The PDK used here is ASAP7 with modified .lib files: the timing, capacitance and power values were changed, while the .lef, .gds and wire RC files are unchanged. All results below are for the modified .lib, and differ from what the original PDK gives.

<file path="src/rtl/frame_sequencer.sv">
// Raster frame sequencer: walks columns, blanking ticks and rows on each
// accepted rising edge of the divided clock, framing with start/done pulses.
module frame_sequencer #(
    parameter int COLS   = 64,
    parameter int ROWS   = 32,
    parameter int HBLANK = 4
) (
    input  logic                    CLKIN,
    input  logic                    Reset,
    input  logic                    SYN1,
    input  logic                    CLK_DIV,
    input  logic                    Enable,
    output logic                    Tick,
    output logic                    Frame_start,
    output logic                    Line_valid,
    output logic [$clog2(COLS)-1:0] Col_addr,
    output logic [$clog2(ROWS)-1:0] Row_addr,
    output logic                    Frame_done,
    output logic                    Busy
);
    localparam int CW = $clog2(COLS);
    localparam int RW = $clog2(ROWS);
    localparam int BW = (HBLANK > 1) ? $clog2(HBLANK) : 1;
    localparam logic [CW-1:0] COL_LAST   = CW'(COLS - 1);
    localparam logic [RW-1:0] ROW_LAST   = RW'(ROWS - 1);
    localparam logic [BW-1:0] BLANK_LAST = BW'(HBLANK - 1);

    typedef enum logic [1:0] {
        ST_IDLE   = 2'd0,
        ST_ARMED  = 2'd1,
        ST_ACTIVE = 2'd2,
        ST_HBLANK = 2'd3
    } state_t;

    state_t        state, state_n;
    logic          cdq;
    logic          seen_low;
    logic          div_edge;
    logic [BW-1:0] blank_cnt, blank_cnt_n;
    logic [CW-1:0] col_n;
    logic [RW-1:0] row_n;
    logic          lv_n, fs_n, fd_n;

    // seen_low keeps a divider level that is already high at reset release
    // from being taken as a rising edge.
    assign div_edge = CLK_DIV & ~cdq & seen_low;
    assign Busy     = (state != ST_IDLE);

    always_comb begin
        state_n     = state;
        blank_cnt_n = blank_cnt;
        col_n       = Col_addr;
        row_n       = Row_addr;
        lv_n        = Line_valid;
        fs_n        = 1'b0;
        fd_n        = 1'b0;
        case (state)
            ST_IDLE: begin
                col_n       = '0;
                row_n       = '0;
                lv_n        = 1'b0;
                blank_cnt_n = '0;
                if (SYN1 && Enable) state_n = ST_ARMED;
            end
            ST_ARMED: begin
                if (div_edge) begin
                    state_n = ST_ACTIVE;
                    col_n   = '0;
                    row_n   = '0;
                    lv_n    = 1'b1;
                    fs_n    = 1'b1;
                end
            end
            ST_ACTIVE: begin
                if (div_edge) begin
                    if (Col_addr == COL_LAST) begin
                        state_n     = ST_HBLANK;
                        lv_n        = 1'b0;
                        col_n       = '0;
                        blank_cnt_n = '0;
                    end else begin
                        col_n = Col_addr + 1'b1;
                    end
                end
            end
            ST_HBLANK: begin
                if (div_edge) begin
                    if (blank_cnt != BLANK_LAST) begin
                        blank_cnt_n = blank_cnt + 1'b1;
                    end else begin
                        blank_cnt_n = '0;
                        if (Row_addr != ROW_LAST) begin
                            row_n   = Row_addr + 1'b1;
                            state_n = ST_ACTIVE;
                            lv_n    = 1'b1;
                        end else begin
                            fd_n  = 1'b1;
                            row_n = '0;
                            if (Enable) begin
                                state_n = ST_ACTIVE;
                                fs_n    = 1'b1;
                                lv_n    = 1'b1;
                            end else begin
                                state_n = ST_IDLE;
                                lv_n    = 1'b0;
                            end
                        end
                    end
                end
            end
            default: state_n = ST_IDLE;
        endcase
        // Losing sync-ready overrides any edge processing in the same cycle.
        if (state != ST_IDLE && !SYN1) begin
            state_n     = ST_IDLE;
            blank_cnt_n = '0;
            col_n       = '0;
            row_n       = '0;
            lv_n        = 1'b0;
            fs_n        = 1'b0;
            fd_n        = 1'b0;
        end
    end

    always_ff @(posedge CLKIN) begin
        if (Reset) begin
            state       <= ST_IDLE;
            cdq         <= 1'b0;
            seen_low    <= 1'b0;
            blank_cnt   <= '0;
            Tick        <= 1'b0;
            Frame_start <= 1'b0;
            Frame_done  <= 1'b0;
            Line_valid  <= 1'b0;
            Col_addr    <= '0;
            Row_addr    <= '0;
        end else begin
            state       <= state_n;
            cdq         <= CLK_DIV;
            seen_low    <= seen_low | ~CLK_DIV;
            blank_cnt   <= blank_cnt_n;
            Tick        <= div_edge;
            Frame_start <= fs_n;
            Frame_done  <= fd_n;
            Line_valid  <= lv_n;
            Col_addr    <= col_n;
            Row_addr    <= row_n;
        end
    end
endmodule

</file>
<file path="config.mk">
export PLATFORM = asap7
export DESIGN_NAME = frame_sequencer
export DESIGN_NICKNAME = d
export VERILOG_FILES = /design/src/rtl/frame_sequencer.sv
export SDC_FILE = /design/constraint.sdc
export NUM_CORES = 1
export LEC_CHECK = 0
export BUFFER_PORTS_ARGS = -buffer_cell BUFx2_ASAP7_75t_R
export CELL_PAD_IN_SITES_DETAIL_PLACEMENT = 1
export CELL_PAD_IN_SITES_GLOBAL_PLACEMENT = 1
export CORE_MARGIN = 0.75
export CORE_UTILIZATION = 46
export CORNER = WC
export CTS_BUF_LIST = BUFx4_ASAP7_75t_R BUFx8_ASAP7_75t_R
export DETAILED_ROUTE_END_ITERATION = 6
export GPL_TIMING_DRIVEN = 0
export PLACE_DENSITY_LB_ADDON = 0.1
export SLEW_MARGIN = 10
export SYNTH_ARGS = -nofsm -noshare
export SYNTH_HDL_FRONTEND = slang
export SYNTH_SLANG_ARGS = --single-unit
export WC_NLDM_LIB_FILES = /design/modified/asap7sc7p5t_AO_RVT_SS_nldm_211120.lib /design/modified/asap7sc7p5t_INVBUF_RVT_SS_nldm_220122.lib /design/modified/asap7sc7p5t_OA_RVT_SS_nldm_211120.lib /design/modified/asap7sc7p5t_SIMPLE_RVT_SS_nldm_211120.lib /design/modified/asap7sc7p5t_SEQ_RVT_SS_nldm_220123.lib
</file>
<file path="constraint.sdc">
# times in ps, capacitances in fF
create_clock -name CLKIN -period 538 [get_ports CLKIN]
set_clock_uncertainty 20 [all_clocks]
set_input_delay 26.9 -clock CLKIN [delete_from_list [all_inputs] [get_ports CLKIN]]
set_output_delay 26.9 -clock CLKIN [all_outputs]
set_load 0.5 [all_outputs]
</file>
<file path="asap7_excerpts/config.mk">
# From asap7/config.mk (excerpt)
# A value set with ?= is a default, which the design's own settings replace.
export DONT_USE_CELLS          = *x1p*_ASAP7* *xp*_ASAP7*
export DONT_USE_CELLS          += SDF* ICG*
export IO_PLACER_H             ?= M4
export IO_PLACER_V             ?= M5
export MIN_ROUTING_LAYER       ?= M2
export MIN_CLK_ROUTING_LAYER   ?= M4
export MAX_ROUTING_LAYER       ?= M7
</file>
<file path="asap7_excerpts/tech.lef">
# From asap7/lef/asap7_tech_1x_201209.lef (excerpt)
LAYER M1
  TYPE ROUTING ;
  DIRECTION VERTICAL ;
  PITCH 0.036 ;
  WIDTH 0.018 ;
END M1
LAYER M2
  TYPE ROUTING ;
  DIRECTION HORIZONTAL ;
  WIDTH 0.018 ;
  PITCH 0.045 0.036 ;
END M2
LAYER M3
  TYPE ROUTING ;
  DIRECTION VERTICAL ;
  PITCH 0.036 ;
  WIDTH 0.018 ;
END M3
LAYER M4
  TYPE ROUTING ;
  DIRECTION HORIZONTAL ;
  PITCH 0.048 ;
  WIDTH 0.024 ;
END M4
LAYER M5
  TYPE ROUTING ;
  DIRECTION VERTICAL ;
  PITCH 0.048 ;
  WIDTH 0.024 ;
END M5
LAYER M6
  TYPE ROUTING ;
  DIRECTION HORIZONTAL ;
  PITCH 0.064 ;
  WIDTH 0.032 ;
END M6
LAYER M7
  TYPE ROUTING ;
  DIRECTION VERTICAL ;
  PITCH 0.064 ;
  WIDTH 0.032 ;
  TYPE ROUTING ;
  DIRECTION VERTICAL ;
END M7
# From asap7/lef/asap7sc7p5t_28_R_1x_220121a.lef (excerpt)
SITE asap7sc7p5t
  CLASS CORE ;
  SIZE 0.054 BY 0.270 ;
END asap7sc7p5t
</file>
<file path="asap7_excerpts/setRC.tcl">
# From asap7/setRC.tcl (excerpt)
# Resistance in kohm and capacitance in fF, per um of wire. Final timing uses extracted values instead.
set_layer_rc -layer M2 -resistance 4.62311E-02 -capacitance 1.84542E-01
set_layer_rc -layer M3 -resistance 3.63251E-02 -capacitance 1.53955E-01
set_layer_rc -layer M4 -resistance 2.03083E-02 -capacitance 1.89434E-01
set_layer_rc -layer M5 -resistance 1.93005E-02 -capacitance 1.71593E-01
set_layer_rc -layer M6 -resistance 1.18619E-02 -capacitance 1.76146E-01
set_layer_rc -layer M7 -resistance 1.25311E-02 -capacitance 1.47030E-01
set_wire_rc -signal -resistance 3.23151E-02 -capacitance 1.73323E-01
set_wire_rc -clock -resistance 5.13971E-02 -capacitance 1.44549E-01
</file>
<file path="asap7_excerpts/modified/cells.lib">
/* modified .lib (not the original values) */
/* Excerpt of the modified library that the flow read. It holds, for a selection of cell families,
   the type with the most instances after synthesis. Some cells of the worst setup path after layout
   are included. Delay tables are given for some arcs of that path, cut to the rows and columns near
   its slews and loads. Where several tables fit an arc's edges, the slowest sets its delay; tables
   that set no delay on this path are left out. Further tables are examples, with their first few
   index points only. All files have the units and conditions of the first. Other cells, attributes
   and tables are omitted. */
/* /design/modified/asap7sc7p5t_AO_RVT_SS_nldm_211120.lib (modified) */
library (asap7sc7p5t_AO_RVT_SS_nldm_211120) {
  delay_model : table_lookup;
  capacitive_load_unit (1,ff);
  leakage_power_unit : "1pW";
  time_unit : "1ps";
  voltage_unit : "1V";
  nom_voltage : 0.63;
  lu_table_template (delay_template_7x7_x1) {
    variable_1 : input_net_transition;
    variable_2 : total_output_net_capacitance;
  }
  cell (AO21x1_ASAP7_75t_R) {
    area : 0.08748;
    leakage_power () {
      value : 3574.08;
    }
    pin (Y) {
      direction : output;
      function : "(A1 * A2) + (B)";
      max_capacitance : 46.08;
    }
    pin (A1) {
      direction : input;
      capacitance : 0.45791;
    }
    pin (A2) {
      direction : input;
      capacitance : 0.470144;
    }
    pin (B) {
      direction : input;
      capacitance : 0.470935;
    }
  }
  cell (AO32x1_ASAP7_75t_R) {
    area : 0.11664;
    pin (Y) {
      direction : output;
      function : "(A1 * A2 * A3) + (B1 * B2)";
      max_capacitance : 46.08;
      timing () {
        related_pin : "B2";
        timing_sense : positive_unate;
        timing_type : combinational;
        when : "(A1 * A2 * !A3 * B1)";
        cell_rise (delay_template_7x7_x1) {
          index_1 ("40, 80, 160");
          index_2 ("0.72, 1.44");
          values ( \
            "52.2908, 60.011", \
            "62.479, 70.4402", \
            "77.4322, 85.8653" \
          );
        }
      }
    }
    pin (A1) {
      direction : input;
      capacitance : 0.41561;
    }
    pin (A2) {
      direction : input;
      capacitance : 0.34074;
    }
    pin (A3) {
      direction : input;
      capacitance : 0.383727;
    }
    pin (B1) {
      direction : input;
      capacitance : 0.369699;
    }
    pin (B2) {
      direction : input;
      capacitance : 0.332054;
    }
  }
}
/* /design/modified/asap7sc7p5t_INVBUF_RVT_SS_nldm_220122.lib (modified) */
library (asap7sc7p5t_INVBUF_RVT_SS_nldm_211120) {
  lu_table_template (delay_template_7x7_x1) {
    variable_1 : input_net_transition;
    variable_2 : total_output_net_capacitance;
  }
  power_lut_template (power_template_7x7_x1) {
    variable_1 : input_transition_time;
    variable_2 : total_output_net_capacitance;
  }
  cell (BUFx3_ASAP7_75t_R) {
    area : 0.08748;
    leakage_power () {
      value : 3196.6;
    }
    pin (Y) {
      direction : output;
      function : "A";
      max_capacitance : 92.16;
      timing () {
        related_pin : "A";
        timing_sense : positive_unate;
        timing_type : combinational;
        cell_rise (delay_template_7x7_x1) {
          index_1 ("20, 40");
          index_2 ("1.44, 2.88");
          values ( \
            "25.5145, 29.0245", \
            "31.8177, 35.3681" \
          );
        }
      }
    }
    pin (A) {
      direction : input;
      capacitance : 0.711125;
    }
  }
  cell (INVx1_ASAP7_75t_R) {
    area : 0.04374;
    leakage_power () {
      value : 784.945;
    }
    pin (Y) {
      direction : output;
      function : "!A";
      max_capacitance : 46.08;
      timing () {
        related_pin : "A";
        timing_sense : negative_unate;
        timing_type : combinational;
        cell_rise (delay_template_7x7_x1) {
          index_1 ("5, 10, 20");
          index_2 ("0.72, 1.44");
          values ( \
            "9.24051, 13.5997", \
            "10.8861, 15.2753", \
            "14.1453, 18.6268" \
          );
        }
      }
      internal_power () {
        related_pin : "A";
        rise_power (power_template_7x7_x1) {
          index_1 ("5, 10, 20");
          index_2 ("0.72, 1.44, 2.88");
          values ( \
            "0.0786203, 0.079834, 0.0806968", \
            "0.0763728, 0.0781028, 0.0791198", \
            "0.0737976, 0.0749937, 0.0762682" \
          );
        }
      }
    }
    pin (A) {
      direction : input;
      capacitance : 0.787122;
    }
  }
}
/* /design/modified/asap7sc7p5t_OA_RVT_SS_nldm_211120.lib (modified) */
library (asap7sc7p5t_OA_RVT_SS_nldm_211120) {
  lu_table_template (delay_template_7x7_x1) {
    variable_1 : input_net_transition;
    variable_2 : total_output_net_capacitance;
  }
  cell (OA211x2_ASAP7_75t_R) {
    area : 0.11664;
    leakage_power () {
      value : 2491.64;
    }
    pin (Y) {
      direction : output;
      function : "(A1 * B * C) + (A2 * B * C)";
      max_capacitance : 92.16;
      timing () {
        related_pin : "A1";
        timing_sense : positive_unate;
        timing_type : combinational;
        cell_rise (delay_template_7x7_x1) {
          index_1 ("5, 10");
          index_2 ("1.44, 2.88");
          values ( \
            "44.2657, 51.8993", \
            "45.889, 53.504" \
          );
        }
      }
    }
    pin (A1) {
      direction : input;
      capacitance : 0.624475;
    }
    pin (A2) {
      direction : input;
      capacitance : 0.664336;
    }
    pin (B) {
      direction : input;
      capacitance : 0.50362;
    }
    pin (C) {
      direction : input;
      capacitance : 0.517715;
    }
  }
}
/* /design/modified/asap7sc7p5t_SIMPLE_RVT_SS_nldm_211120.lib (modified) */
library (asap7sc7p5t_SIMPLE_RVT_SS_nldm_211120) {
  lu_table_template (delay_template_7x7_x1) {
    variable_1 : input_net_transition;
    variable_2 : total_output_net_capacitance;
  }
  power_lut_template (power_template_7x7_x1) {
    variable_1 : input_transition_time;
    variable_2 : total_output_net_capacitance;
  }
  cell (AND3x1_ASAP7_75t_R) {
    area : 0.08748;
    leakage_power () {
      value : 1749.05;
    }
    pin (Y) {
      direction : output;
      function : "(A * B * C)";
      max_capacitance : 46.08;
      timing () {
        related_pin : "A";
        timing_sense : positive_unate;
        timing_type : combinational;
        cell_rise (delay_template_7x7_x1) {
          index_1 ("5, 10");
          index_2 ("0.72, 1.44, 2.88");
          values ( \
            "32.6866, 38.6328, 48.9485", \
            "33.9204, 39.8316, 50.1768" \
          );
        }
      }
    }
    pin (A) {
      direction : input;
      capacitance : 0.598048;
    }
    pin (B) {
      direction : input;
      capacitance : 0.557135;
    }
    pin (C) {
      direction : input;
      capacitance : 0.556274;
    }
  }
  cell (NAND2x1_ASAP7_75t_R) {
    area : 0.08748;
    leakage_power () {
      value : 1132.09;
    }
    pin (Y) {
      direction : output;
      function : "(!A) + (!B)";
      max_capacitance : 46.08;
      timing () {
        related_pin : "B";
        timing_sense : negative_unate;
        timing_type : combinational;
        cell_rise (delay_template_7x7_x1) {
          index_1 ("20, 40");
          index_2 ("0.72, 1.44, 2.88");
          values ( \
            "21.0576, 26.7836, 38.2403", \
            "27.7266, 35.2652, 47.067" \
          );
        }
      }
    }
    pin (A) {
      direction : input;
      capacitance : 1.06363;
    }
    pin (B) {
      direction : input;
      capacitance : 1.06311;
    }
  }
  cell (NOR2x1_ASAP7_75t_R) {
    area : 0.08748;
    leakage_power () {
      value : 2732.11;
    }
    pin (Y) {
      direction : output;
      function : "(!A * !B)";
      max_capacitance : 46.08;
      timing () {
        related_pin : "A";
        timing_sense : negative_unate;
        timing_type : combinational;
        cell_rise (delay_template_7x7_x1) {
          index_1 ("5, 10, 20");
          index_2 ("0.72, 1.44");
          values ( \
            "11.2952, 15.0618", \
            "12.6172, 16.4117", \
            "14.9058, 18.7287" \
          );
        }
      }
    }
    pin (A) {
      direction : input;
      capacitance : 1.26928;
    }
    pin (B) {
      direction : input;
      capacitance : 1.29013;
    }
  }
  cell (OR3x1_ASAP7_75t_R) {
    area : 0.08748;
    leakage_power () {
      value : 1742.52;
    }
    pin (Y) {
      direction : output;
      function : "(A) + (B) + (C)";
      max_capacitance : 46.08;
      timing () {
        related_pin : "C";
        timing_sense : positive_unate;
        timing_type : combinational;
        cell_fall (delay_template_7x7_x1) {
          index_1 ("40, 80");
          index_2 ("1.44, 2.88, 5.76");
          values ( \
            "64.9068, 75.434, 93.5911", \
            "72.0623, 82.8456, 101.178" \
          );
        }
      }
      internal_power () {
        related_pin : "C";
        rise_power (power_template_7x7_x1) {
          index_1 ("5, 10, 20");
          index_2 ("0.72, 1.44, 2.88");
          values ( \
            "0.0748106, 0.0774939, 0.0796104", \
            "0.0733153, 0.0759994, 0.0782583", \
            "0.0696482, 0.0719075, 0.074289" \
          );
        }
      }
    }
    pin (A) {
      direction : input;
      capacitance : 0.669998;
    }
    pin (B) {
      direction : input;
      capacitance : 0.623302;
    }
    pin (C) {
      direction : input;
      capacitance : 0.623937;
    }
  }
  cell (OR5x1_ASAP7_75t_R) {
    area : 0.11664;
    pin (Y) {
      direction : output;
      function : "(A) + (B) + (C) + (D) + (E)";
      max_capacitance : 46.08;
      timing () {
        related_pin : "D";
        timing_sense : positive_unate;
        timing_type : combinational;
        cell_fall (delay_template_7x7_x1) {
          index_1 ("80, 160");
          index_2 ("2.88, 5.76, 11.52");
          values ( \
            "116.786, 137.911, 174.142", \
            "126.547, 148.218, 185.04" \
          );
        }
      }
    }
    pin (A) {
      direction : input;
      capacitance : 0.589331;
    }
    pin (B) {
      direction : input;
      capacitance : 0.530382;
    }
    pin (C) {
      direction : input;
      capacitance : 0.528497;
    }
    pin (D) {
      direction : input;
      capacitance : 0.530058;
    }
    pin (E) {
      direction : input;
      capacitance : 0.575437;
    }
  }
}
/* /design/modified/asap7sc7p5t_SEQ_RVT_SS_nldm_220123.lib (modified) */
library (asap7sc7p5t_SEQ_RVT_SS_nldm_220123) {
  lu_table_template (delay_template_7x7) {
    variable_1 : input_net_transition;
    variable_2 : total_output_net_capacitance;
  }
  power_lut_template (passive_power_template_7x1) {
    variable_1 : input_transition_time;
  }
  cell (DFFHQNx1_ASAP7_75t_R) {
    area : 0.2916;
    leakage_power () {
      value : 7366.88;
    }
    pin (QN) {
      direction : output;
      function : "IQN";
      max_capacitance : 46.08;
      timing () {
        related_pin : "CLK";
        timing_sense : non_unate;
        timing_type : rising_edge;
        cell_fall (delay_template_7x7) {
          index_1 ("20, 40");
          index_2 ("5.76, 11.52");
          values ( \
            "125.146, 159.088", \
            "132.595, 166.598" \
          );
        }
      }
    }
    pin (CLK) {
      direction : input;
      capacitance : 0.589562;
      internal_power () {
        when : "(!D * !QN)";
        fall_power (passive_power_template_7x1) {
          index_1 ("5, 10, 20");
          values ( \
            "0.333963, 0.332407, 0.329375" \
          );
        }
      }
    }
    pin (D) {
      direction : input;
      capacitance : 0.692638;
    }
    ff (IQN,IQNN) {
      clocked_on : "CLK";
      next_state : "!D";
    }
  }
}
</file>
Results with the modified .lib:
# Cells and area after synthesis, for the excerpt's cell types
[synth_cell_usage] cell="INVx1" count=22 total_area_um2=0.962
[synth_cell_usage] cell="DFFHQNx1" count=21 total_area_um2=6.124
[synth_cell_usage] cell="OR3x1" count=13 total_area_um2=1.137
[synth_cell_usage] cell="AND3x1" count=11 total_area_um2=0.962
[synth_cell_usage] cell="AO21x1" count=10 total_area_um2=0.875
[synth_cell_usage] cell="NOR2x1" count=9 total_area_um2=0.787
[synth_cell_usage] cell="OA211x2" count=5 total_area_um2=0.583
[synth_cell_usage] cell="OR5x1" count=4 total_area_um2=0.467
[synth_cell_usage] cell="BUFx3" count=3 total_area_um2=0.262
[synth_cell_usage] cell="NAND2x1" count=2 total_area_um2=0.175
[synth_cell_usage] cell="AO32x1" count=1 total_area_um2=0.117
[synth_cell_usage] cell="other types (19)" count=42 total_area_um2=5.847
[synth_cell_usage] cell="all cells" count=143 total_area_um2=18.298

# Cell delays on the worst setup path of the routed design
# Extracted parasitics: loads include the wires, and delays are computed at the effective capacitance, not at the whole load.
[layout_path_start] path_type="register to register" launch_clock_arrival_ps=73.9
[layout_arcs] cell="DFFHQNx1" arc="CLK -> QN" edges="rise -> fall" wire_delay_in_ps=0.0 input_slew_ps=39.8 fanout=7 load_cap_fF=6.03 arc_delay_ps=133.8 out_arrival_ps=207.7
[layout_arcs] cell="OR5x1" arc="D -> Y" edges="fall -> fall" wire_delay_in_ps=0.6 input_slew_ps=94.0 fanout=4 load_cap_fF=3.92 arc_delay_ps=126.0 out_arrival_ps=334.4
[layout_arcs] cell="OR3x1" arc="C -> Y" edges="fall -> fall" wire_delay_in_ps=0.3 input_slew_ps=72.4 fanout=2 load_cap_fF=1.73 arc_delay_ps=72.8 out_arrival_ps=407.5
[layout_arcs] cell="NAND2x1" arc="B -> Y" edges="fall -> rise" wire_delay_in_ps=0.1 input_slew_ps=35.3 fanout=2 load_cap_fF=1.31 arc_delay_ps=31.9 out_arrival_ps=439.5
[layout_arcs] cell="AO32x1" arc="B2 -> Y" edges="rise -> rise" wire_delay_in_ps=0.1 input_slew_ps=55.0 fanout=1 load_cap_fF=0.76 arc_delay_ps=56.5 out_arrival_ps=496.1
[layout_arcs] cell="BUFx3" arc="A -> Y" edges="rise -> rise" wire_delay_in_ps=0.1 input_slew_ps=28.3 fanout=1 load_cap_fF=0.85 arc_delay_ps=26.7 out_arrival_ps=522.8
[layout_path_end] arrival_time_ps=522.9 t_required_ps=577.2 setup_slack_ps=54.3

Results with the modified .lib:
==> results.toml <==
[status]
outcome = "complete, no violations"

[routing]
route.detailed.drc = 0
drt_wl_total_um = 399
highest_layer = "M5"
num_vias = 1464
dr.pass1.iters = 2
dr_wl_m3_um = 206
dr.first_iter.drc_count = 36
detail-route-antenna-nets = 0
vias_per_cell = 6.68
wl_m4_um = 20
m2_length_um = 157
wl_per_cell_um = 1.82

[synthesis]
synth_fa_ha_area_share_pct = 0
netlist-cell-type-count = 30
ys_seq_area_share_pct = 33.5
synthesis.area_um2 = 18.3
syn_area_per_cell_um2 = 0.128
ys_ff_latch = 21
synth_comb_area_leader = "simple AND/OR/NAND/NOR gates"
syn_inst = 143
synth_compound_area_share_pct = 28.0
synth-simple-area-share_pct = 29.5
synth_warnings = 1
synthXorXnorAreaFrac_pct = 0
synth_nets = 148

[sta]
fmax_ghz = 2.07
tightestPinTransition_ps = 118
rsz0062_at_grt = "no"
fin_tns_setup_ps = 0
maxSlewViolCount = 0
max_slew_margin_pct = 63.1
period_share_pct = 89.9
period_minus_slack_ps = 484
setup_viol = 0
fin_ws_ps = 54.3
finalHoldViolCount = 0

[final_layout]
finalNonFillerCells = 219
diodes = 0
area_growth_pct = 19.9
utilization_pct = 56.4
fillers = 304
multiInputGateArea_um2 = 10.5
seqCellArea_um2 = 6.12
drive_gt1_share_pct = 33.5
nets = 179

[setup_path]
critPathLaunchType = "flop"
slowest_delay_ps = 134
path_class = "reg -> reg"
crit_fanout = 7
worstPathArrival_ps = 523
cp_cell_sequence = "OR5x1 -> OR3x1 -> NAND2x1 -> AO32x1 -> BUFx3"
crit_start = "Col_addr[0]"
crit_buf_inv = 1
cp.required_ps = 577
r2r-start = "Col_addr[0]"
cpMaxStageDelayCell = "DFFHQNx1"
critPathCaptureType = "flop"
critical-path-top-delay-family = "simple AND/OR/NAND/NOR gates"

[cts]
postCtsSetupBuffers = 0
hold_buffers = 6
cts_root_buf = "BUFx4"
cts.sinks = 21
cts_tree = "built"
clkTransAtPathRegs_ps = 40
h-tree-depth = 1
cts_buffers = 3
post_cts_resized = 0
clk_latency_ps = 73
clock_path_buffers = 2

[worst_hold_path]
hold_start = "SYN1"
hp-class = "in -> reg"

[power]
power_mw = 0.0603
p_leak_nw = 428
p_per_area_nw_per_um2 = 2750
vdd_drop_max_mv = 1.01

[floorplanning]
dieHeight_um = 7.81
io-pin-count = 21
core_um2 = 38.9
design.die.area_um2 = 60.9
die-width_um = 7.81
initial_core_util_pct = 47.0
rows = 23

[grt]
grt_max_degree = 12
grt_pass1_vias = 1414
grt_usage_pct = 8.62
overflow = 0
grt_pass1_wl_um = 650

[placed_design]
place.gp.congestion = 0.511
port_buffers = 20
dpl.hpwl_um = 297
dp_slack_ps = 56.4
placedCellCount = 209

[run]
max_cap_violations = 0
==> path summary, 6_finish.rpt <==
| path | endpoint | slack, ps | depth (start not counted) |
|---|---|---|---|
| worst max register to register | Line_valid | 54 | 5 |
| worst max-delay path | Line_valid | 54 | 5 |
| worst min-delay path | state[0] | 3 | 4 |
| worst min register to register | blank_cnt[1] | 96 | 1 |
==> report_power, final <==
part / internal [mW] / switching (mW) / leakage, nW
Sequential: 0.0271 / 0.000350 / 126
Clock: 0.00925 / 0.0135 / 7.46
Combinational: 0.00330 / 0.00628 / 295
==> final cells by class <==
cell class / instances / share of cell area, %
multi-input combinational: 93 / 47.9
inverter: 23 / 4.85
clock buffer: 4 / 1.86
sequential: 21 / 27.9
tap: 46 / 6.11
buffer: 6 / 2.72
timing repair buffer: 26 / 8.64
==> worst register-to-register path, stage by stage, from the launching register on <==
cell	delay (ps)
DFFHQNx1	134
OR5x1	127
OR3x1	73
NAND2x1	32
AO32x1	57
BUFx3	27
==> state kept, by name (all words and copies together) (netlist names) <==
register	flops
seen_low	1
Line_valid	1
Frame_done	1
cdq	1
Col_addr	6
Tick	1
state	2
blank_cnt	2
Frame_start	1
Row_addr	5
==> stage by stage <==
stage          cell area (um2)  hold slack [ps]
6_report                  21.9             3.27
5_1_grt                   21.9             7.26
4_1_cts                   21.9             2.41
3_5_place_dp              21.1             35.8
3_3_place_gp              21.1             36.4
2_1_floorplan             18.3           -0.371
==> placed cells by master (no fill, tap or decap), types with 5 or more instances in the layout <==
cell,n
OR3x1,13
OA211x2,5
AND4x1,5
INVx1,22
AO21x1,10
AND3x1,11
DFFHQNx1,21
NOR2x1,9
OR4x1,5
BUFx2,27
AO31x2,5
==> synthesized netlist by cell type <==
master / instances / area [um2]
NAND2x1: 2 / 0.175
OR3x1: 13 / 1.14
AO21x1: 10 / 0.875
OA211x2: 5 / 0.583
AOI211x1: 2 / 0.350
DFFHQNx1: 21 / 6.12
OR5x2: 1 / 0.131
AOI21x1: 3 / 0.350
INVx5: 1 / 0.102
NOR2x1: 9 / 0.787
INVx1: 22 / 0.962
BUFx3: 3 / 0.262
AO221x1: 2 / 0.292
AO32x1: 1 / 0.117
OR5x1: 4 / 0.467
OA21x2: 4 / 0.408
AND5x1: 2 / 0.233
AND4x1: 5 / 0.510
AND2x2: 2 / 0.175
OA31x2: 3 / 0.656
NOR3x1: 1 / 0.160
OR4x1: 5 / 0.510
OAI21x1: 1 / 0.117
BUFx2: 1 / 0.0729
AND3x1: 11 / 0.962
AOI221x1: 1 / 0.204
NAND2x2: 1 / 0.146
BUFx6f: 1 / 0.146
BUFx5: 1 / 0.117
AO31x2: 5 / 1.17
==> kinds of logic after synthesis <==
family / Yosys count
and+or+nand+nor: 56
buffers and inverters: 29
DFF: 21
AOI/OAI and AO/OA: 37
==> routing by layer <==
layer  vias to the layer above  track usage [%]
M1                         585                -
M2                         808             18.3
M3                          56             18.4
M4                          15             1.82
M5                           0             3.18
M6                           0                0
M7                           -                0
Note: power is estimated with default switching activity, not from simulation.
